<file path="src/rtl/alu_pipe_if.sv">
// Issue/writeback bus for alu_pipe: valid/ready operation in, valid/ready result out.
interface alu_pipe_if #(
  parameter int unsigned WIDTH = 8
);
  logic             in_valid;
  logic             in_ready;
  logic [WIDTH-1:0] A;
  logic [WIDTH-1:0] B;
  logic [3:0]       ALUControl;
  logic             out_valid;
  logic             out_ready;
  logic [WIDTH-1:0] Result;
  logic             Zero;
  logic             Overflow;
  logic             Carry;
  logic             busy;

  // Issue/writeback side
  modport master (
    output in_valid, A, B, ALUControl, out_ready,
    input  in_ready, out_valid, Result, Zero, Overflow, Carry, busy
  );

  // ALU side
  modport slave (
    input  in_valid, A, B, ALUControl, out_ready,
    output in_ready, out_valid, Result, Zero, Overflow, Carry, busy
  );
endinterface

</file>
<file path="src/rtl/alu_pipe.sv">
// Handshaked ALU with registered results, one-entry output register and a
// bit-serial shift-add multiplier (one multiplier bit per cycle).
module alu_pipe #(
  parameter int unsigned WIDTH = 8
) (
  input  logic      clk,
  input  logic      rst_n,
  alu_pipe_if.slave bus
);
  localparam int unsigned SHW = $clog2(WIDTH);
  localparam int unsigned PW  = 2 * WIDTH;

  localparam logic [3:0] OP_ADD   = 4'b0000;
  localparam logic [3:0] OP_SUB   = 4'b0001;
  localparam logic [3:0] OP_AND   = 4'b0010;
  localparam logic [3:0] OP_OR    = 4'b0011;
  localparam logic [3:0] OP_XOR   = 4'b0100;
  localparam logic [3:0] OP_SLL   = 4'b0101;
  localparam logic [3:0] OP_SRL   = 4'b0110;
  localparam logic [3:0] OP_SRA   = 4'b0111;
  localparam logic [3:0] OP_INC   = 4'b1000;
  localparam logic [3:0] OP_DEC   = 4'b1001;
  localparam logic [3:0] OP_SLT   = 4'b1010;
  localparam logic [3:0] OP_SLTU  = 4'b1011;
  localparam logic [3:0] OP_MUL   = 4'b1100;
  localparam logic [3:0] OP_MULHU = 4'b1101;

  localparam logic [WIDTH-1:0] MAX_POS = {1'b0, {(WIDTH-1){1'b1}}};
  localparam logic [WIDTH-1:0] MIN_NEG = {1'b1, {(WIDTH-1){1'b0}}};

  typedef enum logic {S_IDLE = 1'b0, S_MUL = 1'b1} state_t;

  state_t           state;
  logic [SHW-1:0]   cnt;
  logic [PW-1:0]    mcand;
  logic [WIDTH-1:0] mplier;
  logic [PW-1:0]    acc;
  logic             hi_sel;

  logic             accept;
  logic             is_mul;
  logic             mul_done;
  logic             drain;
  logic [SHW-1:0]   sh;
  logic [WIDTH:0]   add_w, sub_w, inc_w, dec_w;
  logic [WIDTH-1:0] alu_res;
  logic             alu_cy, alu_ov;
  logic [PW-1:0]    addend, prod;
  logic [WIDTH-1:0] mul_res;
  logic             mul_cy;

  // Handshake qualifiers
  assign bus.in_ready = rst_n && (state == S_IDLE) && (!bus.out_valid || bus.out_ready);
  assign accept       = bus.in_valid && bus.in_ready;
  assign drain        = bus.out_valid && bus.out_ready;
  assign is_mul       = (bus.ALUControl == OP_MUL) || (bus.ALUControl == OP_MULHU);
  assign mul_done     = (state == S_MUL) && (cnt == SHW'(WIDTH - 1));
  assign bus.busy     = (state == S_MUL);

  // Shared (WIDTH+1)-bit arithmetic; bit WIDTH is carry-out or borrow
  assign sh    = bus.B[SHW-1:0];
  assign add_w = {1'b0, bus.A} + {1'b0, bus.B};
  assign sub_w = {1'b0, bus.A} - {1'b0, bus.B};
  assign inc_w = {1'b0, bus.A} + (WIDTH+1)'(1);
  assign dec_w = {1'b0, bus.A} - (WIDTH+1)'(1);

  // Single-cycle result and flags for the operand pair on the bus
  always_comb begin
    alu_res = '0;
    alu_cy  = 1'b0;
    alu_ov  = 1'b0;
    case (bus.ALUControl)
      OP_ADD: begin
        alu_res = add_w[WIDTH-1:0];
        alu_cy  = add_w[WIDTH];
        alu_ov  = (bus.A[WIDTH-1] == bus.B[WIDTH-1]) && (add_w[WIDTH-1] != bus.A[WIDTH-1]);
      end
      OP_SUB: begin
        alu_res = sub_w[WIDTH-1:0];
        alu_cy  = sub_w[WIDTH];
        alu_ov  = (bus.A[WIDTH-1] != bus.B[WIDTH-1]) && (sub_w[WIDTH-1] != bus.A[WIDTH-1]);
      end
      OP_AND:  alu_res = bus.A & bus.B;
      OP_OR:   alu_res = bus.A | bus.B;
      OP_XOR:  alu_res = bus.A ^ bus.B;
      OP_SLL:  alu_res = bus.A << sh;
      OP_SRL:  alu_res = bus.A >> sh;
      OP_SRA:  alu_res = WIDTH'($signed(bus.A) >>> sh);
      OP_INC: begin
        alu_res = inc_w[WIDTH-1:0];
        alu_cy  = inc_w[WIDTH];
        alu_ov  = (bus.A == MAX_POS);
      end
      OP_DEC: begin
        alu_res = dec_w[WIDTH-1:0];
        alu_cy  = dec_w[WIDTH];
        alu_ov  = (bus.A == MIN_NEG);
      end
      OP_SLT:  alu_res = WIDTH'($signed(bus.A) < $signed(bus.B));
      OP_SLTU: alu_res = WIDTH'(bus.A < bus.B);
      default: alu_res = '0;
    endcase
  end

  // Final multiply step folds in the last multiplier bit
  assign addend  = mplier[0] ? mcand : '0;
  assign prod    = acc + addend;
  assign mul_res = hi_sel ? prod[PW-1:WIDTH] : prod[WIDTH-1:0];
  assign mul_cy  = !hi_sel && (|prod[PW-1:WIDTH]);

  // Control FSM, multiplier datapath and output register
  always_ff @(posedge clk or negedge rst_n) begin
    if (!rst_n) begin
      state        <= S_IDLE;
      cnt          <= '0;
      mcand        <= '0;
      mplier       <= '0;
      acc          <= '0;
      hi_sel       <= 1'b0;
      bus.out_valid <= 1'b0;
      bus.Result   <= '0;
      bus.Zero     <= 1'b0;
      bus.Overflow <= 1'b0;
      bus.Carry    <= 1'b0;
    end else begin
      if (drain) bus.out_valid <= 1'b0;
      case (state)
        S_IDLE: begin
          if (accept) begin
            if (is_mul) begin
              state  <= S_MUL;
              mcand  <= {{WIDTH{1'b0}}, bus.A};
              mplier <= bus.B;
              acc    <= '0;
              cnt    <= '0;
              hi_sel <= (bus.ALUControl == OP_MULHU);
            end else begin
              bus.out_valid <= 1'b1;
              bus.Result    <= alu_res;
              bus.Zero      <= (alu_res == '0);
              bus.Overflow  <= alu_ov;
              bus.Carry     <= alu_cy;
            end
          end
        end
        S_MUL: begin
          acc    <= prod;
          mcand  <= mcand << 1;
          mplier <= mplier >> 1;
          cnt    <= cnt + SHW'(1);
          if (mul_done) begin
            state         <= S_IDLE;
            cnt           <= '0;
            bus.out_valid <= 1'b1;
            bus.Result    <= mul_res;
            bus.Zero      <= (mul_res == '0);
            bus.Overflow  <= 1'b0;
            bus.Carry     <= mul_cy;
          end
        end
        default: state <= S_IDLE;
      endcase
    end
  end
endmodule
</file>
<file path="src/flat_wrapper.sv">
// flat-port wrapper written by rule: the top's interface ports become plain ports
module alu_pipe_flat 
#(
  parameter int unsigned WIDTH = 8
)
  (clk, rst_n, bus_in_valid, bus_A, bus_B, bus_ALUControl, bus_out_ready, bus_in_ready, bus_out_valid, bus_Result, bus_Zero, bus_Overflow, bus_Carry, bus_busy);
  alu_pipe_if #(.WIDTH(WIDTH)) bus_i ();
  input  logic clk;
  input  logic rst_n;
  input wire logic [$bits(bus_i.in_valid)-1:0] bus_in_valid;
  input wire logic [$bits(bus_i.A)-1:0] bus_A;
  input wire logic [$bits(bus_i.B)-1:0] bus_B;
  input wire logic [$bits(bus_i.ALUControl)-1:0] bus_ALUControl;
  input wire logic [$bits(bus_i.out_ready)-1:0] bus_out_ready;
  output wire logic [$bits(bus_i.in_ready)-1:0] bus_in_ready;
  output wire logic [$bits(bus_i.out_valid)-1:0] bus_out_valid;
  output wire logic [$bits(bus_i.Result)-1:0] bus_Result;
  output wire logic [$bits(bus_i.Zero)-1:0] bus_Zero;
  output wire logic [$bits(bus_i.Overflow)-1:0] bus_Overflow;
  output wire logic [$bits(bus_i.Carry)-1:0] bus_Carry;
  output wire logic [$bits(bus_i.busy)-1:0] bus_busy;
  assign bus_i.in_valid = bus_in_valid;
  assign bus_i.A = bus_A;
  assign bus_i.B = bus_B;
  assign bus_i.ALUControl = bus_ALUControl;
  assign bus_i.out_ready = bus_out_ready;
  assign bus_in_ready = bus_i.in_ready;
  assign bus_out_valid = bus_i.out_valid;
  assign bus_Result = bus_i.Result;
  assign bus_Zero = bus_i.Zero;
  assign bus_Overflow = bus_i.Overflow;
  assign bus_Carry = bus_i.Carry;
  assign bus_busy = bus_i.busy;
  alu_pipe #(.WIDTH(WIDTH)) u_core (.clk(clk), .rst_n(rst_n), .bus(bus_i));
endmodule
</file>
<file path="config.mk">
export PLATFORM = asap7
export DESIGN_NAME = alu_pipe_flat
export DESIGN_NICKNAME = d
export VERILOG_FILES = /design/src/rtl/alu_pipe_if.sv /design/src/rtl/alu_pipe.sv /design/src/flat_wrapper.sv
export SDC_FILE = /design/constraint.sdc
export NUM_CORES = 1
export LEC_CHECK = 0
export ABC_CLOCK_PERIOD_IN_PS = 1239
export BUFFER_PORTS_ARGS = -buffer_cell BUFx2_ASAP7_75t_R
export CAP_MARGIN = 20
export CELL_PAD_IN_SITES_DETAIL_PLACEMENT = 2
export CELL_PAD_IN_SITES_GLOBAL_PLACEMENT = 2
export CORE_ASPECT_RATIO = 1.4
export CORE_MARGIN = 1.2
export CORE_UTILIZATION = 46
export CORNER = TC
export CTS_BUF_LIST = BUFx2_ASAP7_75t_R
export CTS_CLUSTER_SIZE = 30
export DETAILED_ROUTE_END_ITERATION = 10
export GPL_ROUTABILITY_DRIVEN = 0
export PLACE_DENSITY = 0.88
export SLEW_MARGIN = 20
export SYNTH_ARGS = -nofsm -noshare
export SYNTH_HDL_FRONTEND = slang
export SYNTH_SLANG_ARGS = --single-unit
</file>
<file path="constraint.sdc">
# times in ps, capacitances in fF
create_clock -name clk -period 1239 [get_ports clk]
set_input_delay 247.8 -clock clk [delete_from_list [all_inputs] [get_ports clk]]
set_output_delay 247.8 -clock clk [all_outputs]
set_load 0.5 [all_outputs]
</file>
==> results.json, run 1 <==
{
  "multi_input_area_um2": 69.82,
  "placed_area_um2": 103.5,
  "clkLatencyLatePin_ps": 63,
  "critical_path_arrival_ps": 736,
  "r2r_slack_ps": 696,
  "p_int_mw": 0.2681,
  "clockRootBuffer": "BUFx2",
  "numCtsBuffers": 9,
  "synth_top_area_share_pct": 21.54,
  "nNetsFinal": 874,
  "finalHoldViolations": 0,
  "drive_above_1_share_pct": 35.81,
  "wl_m2_um": 905,
  "synthTopCellsByCount": "AO21x1, INVx1, DFFASRHQNx1",
  "p_leak_nw": 72.12,
  "first_iter_violations": 288,
  "cts_sinks": 57,
  "slew_headroom_pct": 39.24,
  "rsz0062_at_grt": "false",
  "antenna_cells": 0,
  "finalSetupViolations": 0,
  "power_density_nw_per_um2": 4899,
  "clk_pin_slew_worst_paths_ps": 28,
  "ys_warn_count": 1,
  "rows": 64,
  "period_share_pct": 56.21,
  "die_w_um": 14.88,
  "crit_type": "in2reg",
  "drt-total-wl_um": 2782,
  "async_flop_share_pct": 100.0,
  "r2r_end": "u_core.bus.Zero$_DFFE_PN0P_",
  "cts_max_level": 3,
  "yosysTopAreaCell": "DFFASRHQNx1",
  "fin_setup_tns_ps": 0,
  "synth_seq_area_share_pct": 21.54,
  "crit_fanout": 24,
  "ys_ff_latch": 57,
  "io_buffers": 37,
  "ir_drop_mv": 1.152,
  "hpwl_um": 2164,
  "cts_tree": "done",
  "ant_nets": 0,
  "critPathRequiredTime_ps": 1279,
  "grt_pass1_wl_um": 4237,
  "viasPerCell": 8.158,
  "dr_wl_m4_um": 133,
  "drv_slew": 0,
  "syn_inst": 805,
  "placed_cells": 962,
  "drtPass1Iterations": 4,
  "synthesis.area_um2": 100.3,
  "grt_max_degree": 59,
  "seq_area_um2": 21.61,
  "start_kind": "primary input",
  "drc": 0,
  "layout_setup_ws_ps": 542.6,
  "tightest_slew_ps": 194.4,
  "boundaryPins": 38,
  "cap_viol_max_count": 0,
  "clock.fmax_mhz": 1436,
  "clk_path_buf_depth": 2,
  "core_um2": 214.6,
  "pwr-share-comb_pct": 69.8,
  "rr_startpoint": "u_core.mplier[0]$_DFFE_PN0P_",
  "die_area_um2": 295.7,
  "finalInstanceArea_um2": 104.6,
  "overflow": 0,
  "syn2layout_area_growth_pct": 4.273,
  "track_usage_pct": 11.29,
  "status": "completed",
  "wl_m3_um": 1668,
  "r2r_cells": 13,
  "fillers": 1476,
  "post-route-min-period_ps": 696.4,
  "critPathLaunch": "bus_B[2]",
  "hold_buffers": 0,
  "ys.flop_type": "DFFASRHQNx1",
  "crit_end": "u_core.bus.Result[0]$_DFFE_PN0P_",
  "num_vias": 7970,
  "synth.most_common_cell": "AO21x1",
  "die_h_um": 19.87,
  "power_switching_mw": 0.2442,
  "wire_per_inst_um": 2.847,
  "grt_pass1_vias": 7736,
  "ys_top_cells_by_area": "DFFASRHQNx1, OA211x2, AO21x1, XNOR2x2, NAND2x1",
  "cp-end-kind": "flop",
  "instances_no_fill": 977,
  "clock_skew_ps": 5.733,
  "start_util_pct": 46.73,
  "pre_cts_slack_ps": 485.0,
  "switching_share_pct": 47.66,
  "power_frac_seq_pct": 24.4,
  "synth_cell_types": 47,
  "synth.avg_cell_area_um2": 0.1246,
  "cts_setup_buffers": 0,
  "hp-class": "reg2reg",
  "cts_resized": 0,
  "p_clk_share_pct": 5.8
}
-- critical path, cell delays in order --
cell	delay, ps
BUFx2	47
INVx1	77
OA21x2	41
OA211x2	38
OR5x1	46
AND5x1	30
INVx2	16
FAx1	18
OR5x1	50
OA211x2	39
AND4x1	18
OA21x2	18
AO221x1	31
OAI21x1	10
-- metrics by stage --
stage | total power, mW | utilization [%] | hold WS [ps]
after global placement | 0.4756 | 48.25 | 57.28
after detailed placement | 0.4831 | 48.25 | 58.63
after CTS | 0.5129 | 48.73 | 55.45
final | 0.5123 | 48.73 | 55.17
after global routing | 0.5316 | 48.73 | 58.29
after floorplan | 0.4413 | - | 54.78
-- placed cells by master, fill, tap and decap left out, drive strengths merged, types with 3 or more instances in the layout --
master / count
OAI21: 36
OA22: 7
FA: 5
DFFASRHQN: 57
INV: 68
XOR2: 16
OA221: 3
AO32: 10
NOR3: 3
OAI22: 8
AND4: 13
XNOR2: 40
AOI21: 23
NAND2: 55
BUF: 51
OR4: 8
AND3: 35
NOR2: 38
AOI221: 4
AOI22: 3
OA211: 55
TIEHI: 57
MAJ: 14
OR3: 31
AND2: 27
AO221: 15
OA21: 35
OR2: 30
AO21: 68
OR5: 6
AO31: 10
NAND3: 5
AND5: 6
-- power groups by stage --
stage                     Combinational, mW  Sequential (mW)  Clock [mW]
after floorplan                       0.336            0.105           0
after detailed placement              0.356            0.127           0
final                                 0.358            0.125      0.0295
after global routing                  0.372            0.128      0.0316
after CTS                             0.358            0.125      0.0297
after global placement                0.350            0.125           0
-- routing by layer --
| metal | share of wire, % | vias up | GRT usage [%] |
|---|---|---|---|
| M1 | - | 2903 | - |
| M2 | 33 | 4653 | 20.68 |
| M3 | 60 | 363 | 28.95 |
| M4 | 4.8 | 51 | 1.287 |
| M5 | 2.7 | 0 | 2.643 |
| M6 | 0 | 0 | 0 |
| M7 | 0 | - | 0 |
-- layout make-up --
class	instances	share of cell area (%)
clock buffers	10	0.6971
repair buffers	41	2.914
flip-flops and latches	57	20.66
clock inverters	5	0.2928
well taps	128	3.569
inverters	63	2.719
multi-input cells	616	66.76
tie cells	57	2.384
-- kinds of logic after synthesis --
family / count (synthesis) / share of synthesized area (%)
other cells: 1 / 0.04361
simple gates: 257 / 23.88
flops: 57 / 21.54
xor+xnor: 56 / 9.013
fa+ha+maj: 19 / 2.849
buf+inv: 131 / 8.795
compound gates: 284 / 33.87
-- worst min path at each step --
stage / start / end / slack (ps) / depth (start not counted)
floorplan: u_core.bus.Result[0]$_DFFE_PN0P_ / u_core.bus.Result[0]$_DFFE_PN0P_ / 55 / 1
global placement: u_core.mplier[5]$_DFFE_PN0P_ / u_core.mplier[4]$_DFFE_PN0P_ / 57 / 1
detailed placement: u_core.bus.Result[0]$_DFFE_PN0P_ / u_core.bus.Result[0]$_DFFE_PN0P_ / 59 / 1
CTS: u_core.mplier[5]$_DFFE_PN0P_ / u_core.mplier[4]$_DFFE_PN0P_ / 55 / 1
global route: u_core.mplier[3]$_DFFE_PN0P_ / u_core.mplier[2]$_DFFE_PN0P_ / 58 / 1
finish: u_core.mplier[5]$_DFFE_PN0P_ / u_core.mplier[4]$_DFFE_PN0P_ / 55 / 1
-- flip-flops by register name (all words and copies together), names as in the netlist --
signal,flops
u_core.hi_sel,1
u_core.mplier,8
u_core.bus.Overflow,1
u_core.bus.out_valid,1
u_core.cnt,3
u_core.bus.Carry,1
u_core.bus.busy,1
u_core.mcand,16
u_core.bus.Zero,1
u_core.acc,16
u_core.bus.Result,8
No activity file was read; power rests on OpenSTA's default activity.
==> inputs of run 2 (changes only) <==
--- a/config.mk
+++ b/config.mk
@@ -5,20 +5,20 @@
 export SDC_FILE = /design/constraint.sdc
 export NUM_CORES = 1
 export LEC_CHECK = 0
-export ABC_CLOCK_PERIOD_IN_PS = 1239
+export ABC_CLOCK_PERIOD_IN_PS = 590
 export BUFFER_PORTS_ARGS = -buffer_cell BUFx2_ASAP7_75t_R
 export CAP_MARGIN = 20
 export CELL_PAD_IN_SITES_DETAIL_PLACEMENT = 2
 export CELL_PAD_IN_SITES_GLOBAL_PLACEMENT = 2
 export CORE_ASPECT_RATIO = 1.4
 export CORE_MARGIN = 1.2
-export CORE_UTILIZATION = 46
+export CORE_UTILIZATION = 38
 export CORNER = TC
 export CTS_BUF_LIST = BUFx2_ASAP7_75t_R
 export CTS_CLUSTER_SIZE = 30
 export DETAILED_ROUTE_END_ITERATION = 10
 export GPL_ROUTABILITY_DRIVEN = 0
-export PLACE_DENSITY = 0.88
+export PLACE_DENSITY = 0.78
 export SLEW_MARGIN = 20
 export SYNTH_ARGS = -nofsm -noshare
 export SYNTH_HDL_FRONTEND = slang
==> constraint.sdc (replaced) <==
# times in ps, capacitances in fF
create_clock -name clk -period 590 [get_ports clk]
set_input_delay 118 -clock clk [delete_from_list [all_inputs] [get_ports clk]]
set_output_delay 118 -clock clk [all_outputs]
set_load 0.5 [all_outputs]
==> run 2 against run 1 <==
  * Count of clock-buffer cells in the layout unchanged
  * Sequential power up 110%
  * Critical path depth down 2
  * Setup slack worse by 450 ps
  * Hold slack worse by 0.58 ps
  * Critical endpoint is now u_core.bus.Zero$_DFFE_PN0P_
  * Largest cell class unchanged
  * Largest power group unchanged
==> results.json, run 2 (synthesized netlist as in run 1, its figures left out) <==
{
  "period_share_pct": 84.07,
  "power_frac_seq_pct": 24.3,
  "first_iter_violations": 214,
  "core_um2": 258.2,
  "status": "completed",
  "post-route-min-period_ps": 496.0,
  "syn2layout_area_growth_pct": 6.149,
  "fillers": 1642,
  "critPathRequiredTime_ps": 639,
  "fin_util_pct": 41.23,
  "cts_sinks": 57,
  "wire_per_inst_um": 2.863,
  "hp-class": "reg2reg",
  "final_common_cell": "AO21x1",
  "clock_skew_ps": 8.327,
  "power_density_nw_per_um2": 10170,
  "hold_buffers": 0,
  "rsz0062_at_grt": "false",
  "grt_pass1_vias": 7545,
  "boundaryPins": 38,
  "p_clk_share_pct": 6.3,
  "clk_path_buf_depth": 2,
  "placed_cells": 990,
  "overflow": 0,
  "finalSetupViolations": 0,
  "cts_setup_buffers": 0,
  "clock.fmax_mhz": 2016,
  "switching_share_pct": 47.74,
  "viasPerCell": 7.868,
  "drt-total-wl_um": 2880,
  "start_util_pct": 38.84,
  "drive_above_1_share_pct": 37.07,
  "clkLatencyLatePin_ps": 66,
  "instances_no_fill": 1006,
  "crit_fanout": 5,
  "drtPass1Iterations": 3,
  "num_vias": 7915,
  "die_area_um2": 348.8,
  "rows": 70,
  "drc": 0,
  "die_h_um": 21.62,
  "hpwl_um": 2252,
  "hold_slack_ps": 54.59,
  "ir_drop_mv": 2.562,
  "start_kind": "flop",
  "ant_nets": 0,
  "nNetsFinal": 890,
  "fin_setup_tns_ps": 0,
  "pre_cts_slack_ps": 34.05,
  "power_switching_mw": 0.5171,
  "clockRootBuffer": "BUFx2",
  "cap_viol_max_count": 0,
  "largestRegisters": "u_core.acc: 16 flops, u_core.mcand: 16 flops",
  "cts_tree": "done",
  "r2r_slack_ps": 94,
  "antenna_cells": 0,
  "crit_type": "reg2reg",
  "slew_headroom_pct": 36.38,
  "clk_pin_slew_worst_paths_ps": 35,
  "track_usage_pct": 9.942,
  "die_w_um": 16.13,
  "p_int_mw": 0.5660,
  "critical_path_arrival_ps": 545,
  "tightest_slew_ps": 203.6,
  "pwr-share-comb_pct": 69.4,
  "cts_resized": 0,
  "io_buffers": 37,
  "finalInstanceArea_um2": 106.5,
  "p_leak_nw": 73.93,
  "layout_setup_ws_ps": 93.98,
  "cts_max_level": 3,
  "placed_area_um2": 105.3,
  "cp-end-kind": "flop",
  "grt_pass1_wl_um": 4318,
  "finalHoldViolations": 0,
  "grt_max_degree": 50,
  "finalPower_mw": 1.083,
  "drv_slew": 0,
  "layout_common_cells": "AO21x1, INVx1, DFFASRHQNx1, TIEHIx1",
  "numCtsBuffers": 9
}
[run 2: final timing paths]
path                                         startpoint                           end  cells past startpoint
setup reg to reg            u_core.mcand[0]$_DFFE_PN0P_   u_core.bus.Zero$_DFFE_PN0P_                     12
min in group asynchronous                         rst_n     u_core.acc[5]$_DFFE_PN0P_                      2
hold reg to reg            u_core.mplier[5]$_DFFE_PN0P_  u_core.mplier[4]$_DFFE_PN0P_                      1
hold / removal             u_core.mplier[5]$_DFFE_PN0P_  u_core.mplier[4]$_DFFE_PN0P_                      1
max in group asynchronous                         rst_n     u_core.acc[8]$_DFFE_PN0P_                      3
setup / recovery            u_core.mcand[0]$_DFFE_PN0P_   u_core.bus.Zero$_DFFE_PN0P_                     12
[run 2: critical path, stage by stage (launching register included)]
cell and delay (ps):
DFFASRHQNx1 85, OR3x1 31, INVx1 14, FAx1 52
NOR3x1 33, AO221x1 40, AO32x1 43, AND3x1 27
AO221x1 34, XNOR2x2 39, OA21x2 26, AND4x1 32
AO31x2 23
[run 2: layout make-up]
type | instances | area [um2] | area share (%)
clock buffers | 10 | 0.7290 | 0.6847
clock inverters | 6 | 0.4374 | 0.4108
inverters | 63 | 2.843 | 2.671
tie cells | 57 | 2.493 | 2.342
well taps | 140 | 4.082 | 3.835
multi-input cells | 616 | 69.82 | 65.58
flip-flops and latches | 57 | 21.61 | 20.30
repair buffers | 57 | 4.447 | 4.177
[run 2: power groups by stage]
stage,registers [mW],clock network (mW),logic (mW)
floorplan,0.221,0,0.706
global placement,0.267,0,0.746
detailed placement,0.268,0,0.751
CTS,0.264,0.0694,0.753
global route,0.269,0.0735,0.785
finish,0.263,0.0679,0.752
[run 2: metal layers]
| metal | part of all wire, % | routed length (um) | global-route usage [%] | vias up |
|---|---|---|---|---|
| M7 | 0 | 0 | 0 | - |
| M6 | 0 | 0 | 0 | 0 |
| M5 | 1.8 | 51 | 2.068 | 0 |
| M4 | 4.0 | 114 | 0.9718 | 37 |
| M3 | 60 | 1720 | 25.20 | 303 |
| M2 | 34 | 993 | 18.88 | 4640 |
| M1 | - | - | - | 2935 |
==> inputs of run 3 (changes only) <==
--- a/config.mk
+++ b/config.mk
@@ -5,20 +5,21 @@
 export SDC_FILE = /design/constraint.sdc
 export NUM_CORES = 1
 export LEC_CHECK = 0
-export ABC_CLOCK_PERIOD_IN_PS = 590
+export ABC_AREA = 1
+export ABC_CLOCK_PERIOD_IN_PS = 470
 export BUFFER_PORTS_ARGS = -buffer_cell BUFx2_ASAP7_75t_R
 export CAP_MARGIN = 20
 export CELL_PAD_IN_SITES_DETAIL_PLACEMENT = 2
 export CELL_PAD_IN_SITES_GLOBAL_PLACEMENT = 2
 export CORE_ASPECT_RATIO = 1.4
 export CORE_MARGIN = 1.2
-export CORE_UTILIZATION = 38
+export CORE_UTILIZATION = 41
 export CORNER = TC
 export CTS_BUF_LIST = BUFx2_ASAP7_75t_R
 export CTS_CLUSTER_SIZE = 30
 export DETAILED_ROUTE_END_ITERATION = 10
 export GPL_ROUTABILITY_DRIVEN = 0
-export PLACE_DENSITY = 0.78
+export PLACE_DENSITY = 0.82
 export SLEW_MARGIN = 20
 export SYNTH_ARGS = -nofsm -noshare
 export SYNTH_HDL_FRONTEND = slang
==> constraint.sdc (replaced) <==
# times in ps, capacitances in fF
create_clock -name clk -period 470 [get_ports clk]
set_input_delay 94 -clock clk [delete_from_list [all_inputs] [get_ports clk]]
set_output_delay 94 -clock clk [all_outputs]
set_load 0.5 [all_outputs]
==> run 3 against run 2 <==
  * Sequential power grew 4%
  * Clock skew decreased by 0.19 ps
  * Count of clock-buffer cells in the layout decreased by 1
  * Area after synthesis increased by 6.2%
  * Hold slack lost 7.6 ps
  * First-iteration DRC count is 40% lower
  * Wire length up 3.6%
  * Critical endpoint unchanged
  * Core utilization is 4.8 points higher
  * Fmax is 13% higher
  * Setup slack got worse by 61 ps
  * Via count is 2.2% higher
  * Sequential cell count stayed put
==> results.json, run 3 <==
{
  "cap_viol_max_count": 0,
  "cpPeakStageDelay_ps": 70,
  "p_leak_nw": 82.28,
  "drtPass1Iterations": 4,
  "power_density_nw_per_um2": 8902,
  "num_vias": 8092,
  "ys_ff_latch": 57,
  "drt-total-wl_um": 2985,
  "cts_max_level": 3,
  "nNetsFinal": 1076,
  "switching_share_pct": 51.65,
  "synth.avg_cell_area_um2": 0.1143,
  "synth.most_common_cell": "NOR2x1",
  "power_switching_mw": 0.5427,
  "pwr-share-comb_pct": 66.0,
  "viasPerCell": 6.794,
  "ys_top_cells_by_area": "DFFASRHQNx1, NOR2x1, NAND2x1, AOI21x1, OAI21x1",
  "hpwl_um": 2554,
  "p_int_mw": 0.5079,
  "largestRegisters": "u_core.acc: 16 flops, u_core.mcand: 16 flops",
  "p_clk_share_pct": 8.0,
  "clkLatencyLatePin_ps": 70,
  "critical_path_arrival_ps": 485,
  "cts_setup_buffers": 0,
  "antenna_cells": 0,
  "final_common_cell": "NOR2x1",
  "start_kind": "flop",
  "syn2layout_area_growth_pct": 10.83,
  "die_w_um": 16.02,
  "syn_inst": 932,
  "clock.fmax_mhz": 2287,
  "instances_no_fill": 1191,
  "grt_max_degree": 58,
  "numCtsBuffers": 9,
  "placed_area_um2": 116.8,
  "layout_common_cells": "NOR2x1, INVx1, NAND2x1",
  "clockRootBuffer": "BUFx2",
  "ir_drop_mv": 3.129,
  "fin_setup_tns_ps": 0,
  "yosysTopAreaCell": "DFFASRHQNx1",
  "placed_cells": 1174,
  "cp_top_family": "simple AND/OR/NAND/NOR gates",
  "ys_warn_count": 1,
  "drive_above_1_share_pct": 20.17,
  "async_flop_share_pct": 100.0,
  "power_frac_seq_pct": 26.0,
  "crit_fanout": 19,
  "status": "completed",
  "hp-class": "in2reg",
  "cp_slowest_cell": "DFFASRHQNx1",
  "hold_buffers": 0,
  "clk_path_buf_depth": 2,
  "synthTopCellsByCount": "NOR2x1, INVx1, NAND2x1",
  "track_usage_pct": 10.81,
  "core_um2": 256.2,
  "cts_tree": "done",
  "crit_chain": "BUFx6f, BUFx3, NOR2x2, XOR2x2, NOR2x2, NAND2x2, NOR2x1, INVx1, NOR2x1, OAI21x1, NAND2x1, AOI21x1, NAND2x1, NOR2x1, NAND2x1, AOI21x1",
  "cp-end-kind": "flop",
  "start_util_pct": 41.57,
  "synthesis.area_um2": 106.5,
  "rows": 70,
  "synth_seq_area_share_pct": 20.29,
  "cts_sinks": 57,
  "ant_nets": 0,
  "die_h_um": 21.47,
  "synth_cell_types": 37,
  "cts_resized": 0,
  "wire_per_inst_um": 2.506,
  "ys.flop_type": "DFFASRHQNx1",
  "overflow": 0,
  "die_area_um2": 343.9,
  "rsz0062_at_grt": "false",
  "finalSetupViolations": 0,
  "r2r_slack_ps": 33,
  "slew_headroom_pct": 38.30,
  "boundaryPins": 38,
  "clk_pin_slew_worst_paths_ps": 35,
  "io_buffers": 37,
  "crit_type": "reg2reg",
  "drv_slew": 0,
  "synth_top_area_share_pct": 20.29,
  "grt_pass1_vias": 8168,
  "period_share_pct": 93.02,
  "critPathRequiredTime_ps": 518,
  "grt_pass1_wl_um": 4578,
  "first_iter_violations": 129,
  "post-route-min-period_ps": 437.2,
  "tightest_slew_ps": 197.4,
  "finalInstanceArea_um2": 118.0,
  "path_buf_inv": 3,
  "finalHoldViolations": 0,
  "clock_skew_ps": 8.132,
  "drc": 0
}
-- run 3: metal layers --
metal  routed length, um  GRT usage [%]  part of all wire (%)  vias up
M7                     0              0                     0        -
M6                     0              0                     0        0
M5                    84          2.615                   2.8        0
M4                    96          1.382                   3.2       50
M3                  1860          28.60                    62      226
M2                   944          18.49                    32     4646
M1                     -              -                     -     3170
-- run 3: worst reg2reg max path, stage delays in order (launching register included) --
cell and delay, ps:
DFFASRHQNx1 70, BUFx6f 39, BUFx3 38, NOR2x2 17, XOR2x2 50, NOR2x2 19, NAND2x2 17, NOR2x1 20
INVx1 14, NOR2x1 15, OAI21x1 16, NAND2x1 21, AOI21x1 27, NAND2x1 15, NOR2x1 13, NAND2x1 12
AOI21x1 13
-- run 3: stage by stage --
step	power (mW)	setup slack [ps]	util [%]	hold WS, ps
after CTS	1.057	18.89	46.00	41.61
after global routing	1.099	2.721	46.07	41.48
final	1.051	32.80	46.07	47.00
after global placement	0.9660	7.627	45.58	57.52
after detailed placement	0.9733	-1.677	45.58	58.40
after floorplan	0.8649	2.778	-	55.26
-- run 3: cells by family (layout without fill, tap and decap cells) --
kind of cell / after synthesis / in the layout / share of synthesized area, %
compound gates: 261 / 261 / 27.82
flops: 57 / 57 / 20.29
simple gates: 395 / 395 / 36.66
buf+inv: 175 / 238 / 8.557
xor+xnor: 35 / 35 / 5.298
fa+ha+maj: 8 / 8 / 1.328
other cells: 1 / 57 / 0.04107
-- run 3: power groups by stage --
stage	clock network, mW	logic, mW	registers, mW
after floorplan	0	0.601	0.264
after global placement	0	0.689	0.277
after detailed placement	0	0.695	0.278
after CTS	0.0854	0.698	0.273
after global routing	0.0904	0.731	0.277
final	0.0841	0.694	0.273
-- run 3: final cells by class --
class	count	area, um2
Tie cell	57	2.493
Inverter	143	6.386
Clock buffer	9	0.6561
Fill cell	1829	138.1
Tap cell	140	4.082
Timing Repair Buffer	80	6.634
Multi-Input combinational cell	699	75.73
Clock inverter	6	0.4374
Sequential cell	57	21.61
-- run 3: path summary, 6_finish.rpt --
kind,startpoint,cells past startpoint,end
setup / recovery,u_core.mplier[0]$_DFFE_PN0P_,16,u_core.bus.Zero$_DFFE_PN0P_
hold / removal,bus_out_ready,4,u_core.bus.out_valid$_DFF_PN0_
setup reg to reg,u_core.mplier[0]$_DFFE_PN0P_,16,u_core.bus.Zero$_DFFE_PN0P_
hold reg to reg,u_core.mcand[15]$_DFFE_PN0P_,1,u_core.mcand[15]$_DFFE_PN0P_
max in group asynchronous,rst_n,2,u_core.acc[13]$_DFFE_PN0P_
min in group asynchronous,rst_n,2,u_core.acc[7]$_DFFE_PN0P_
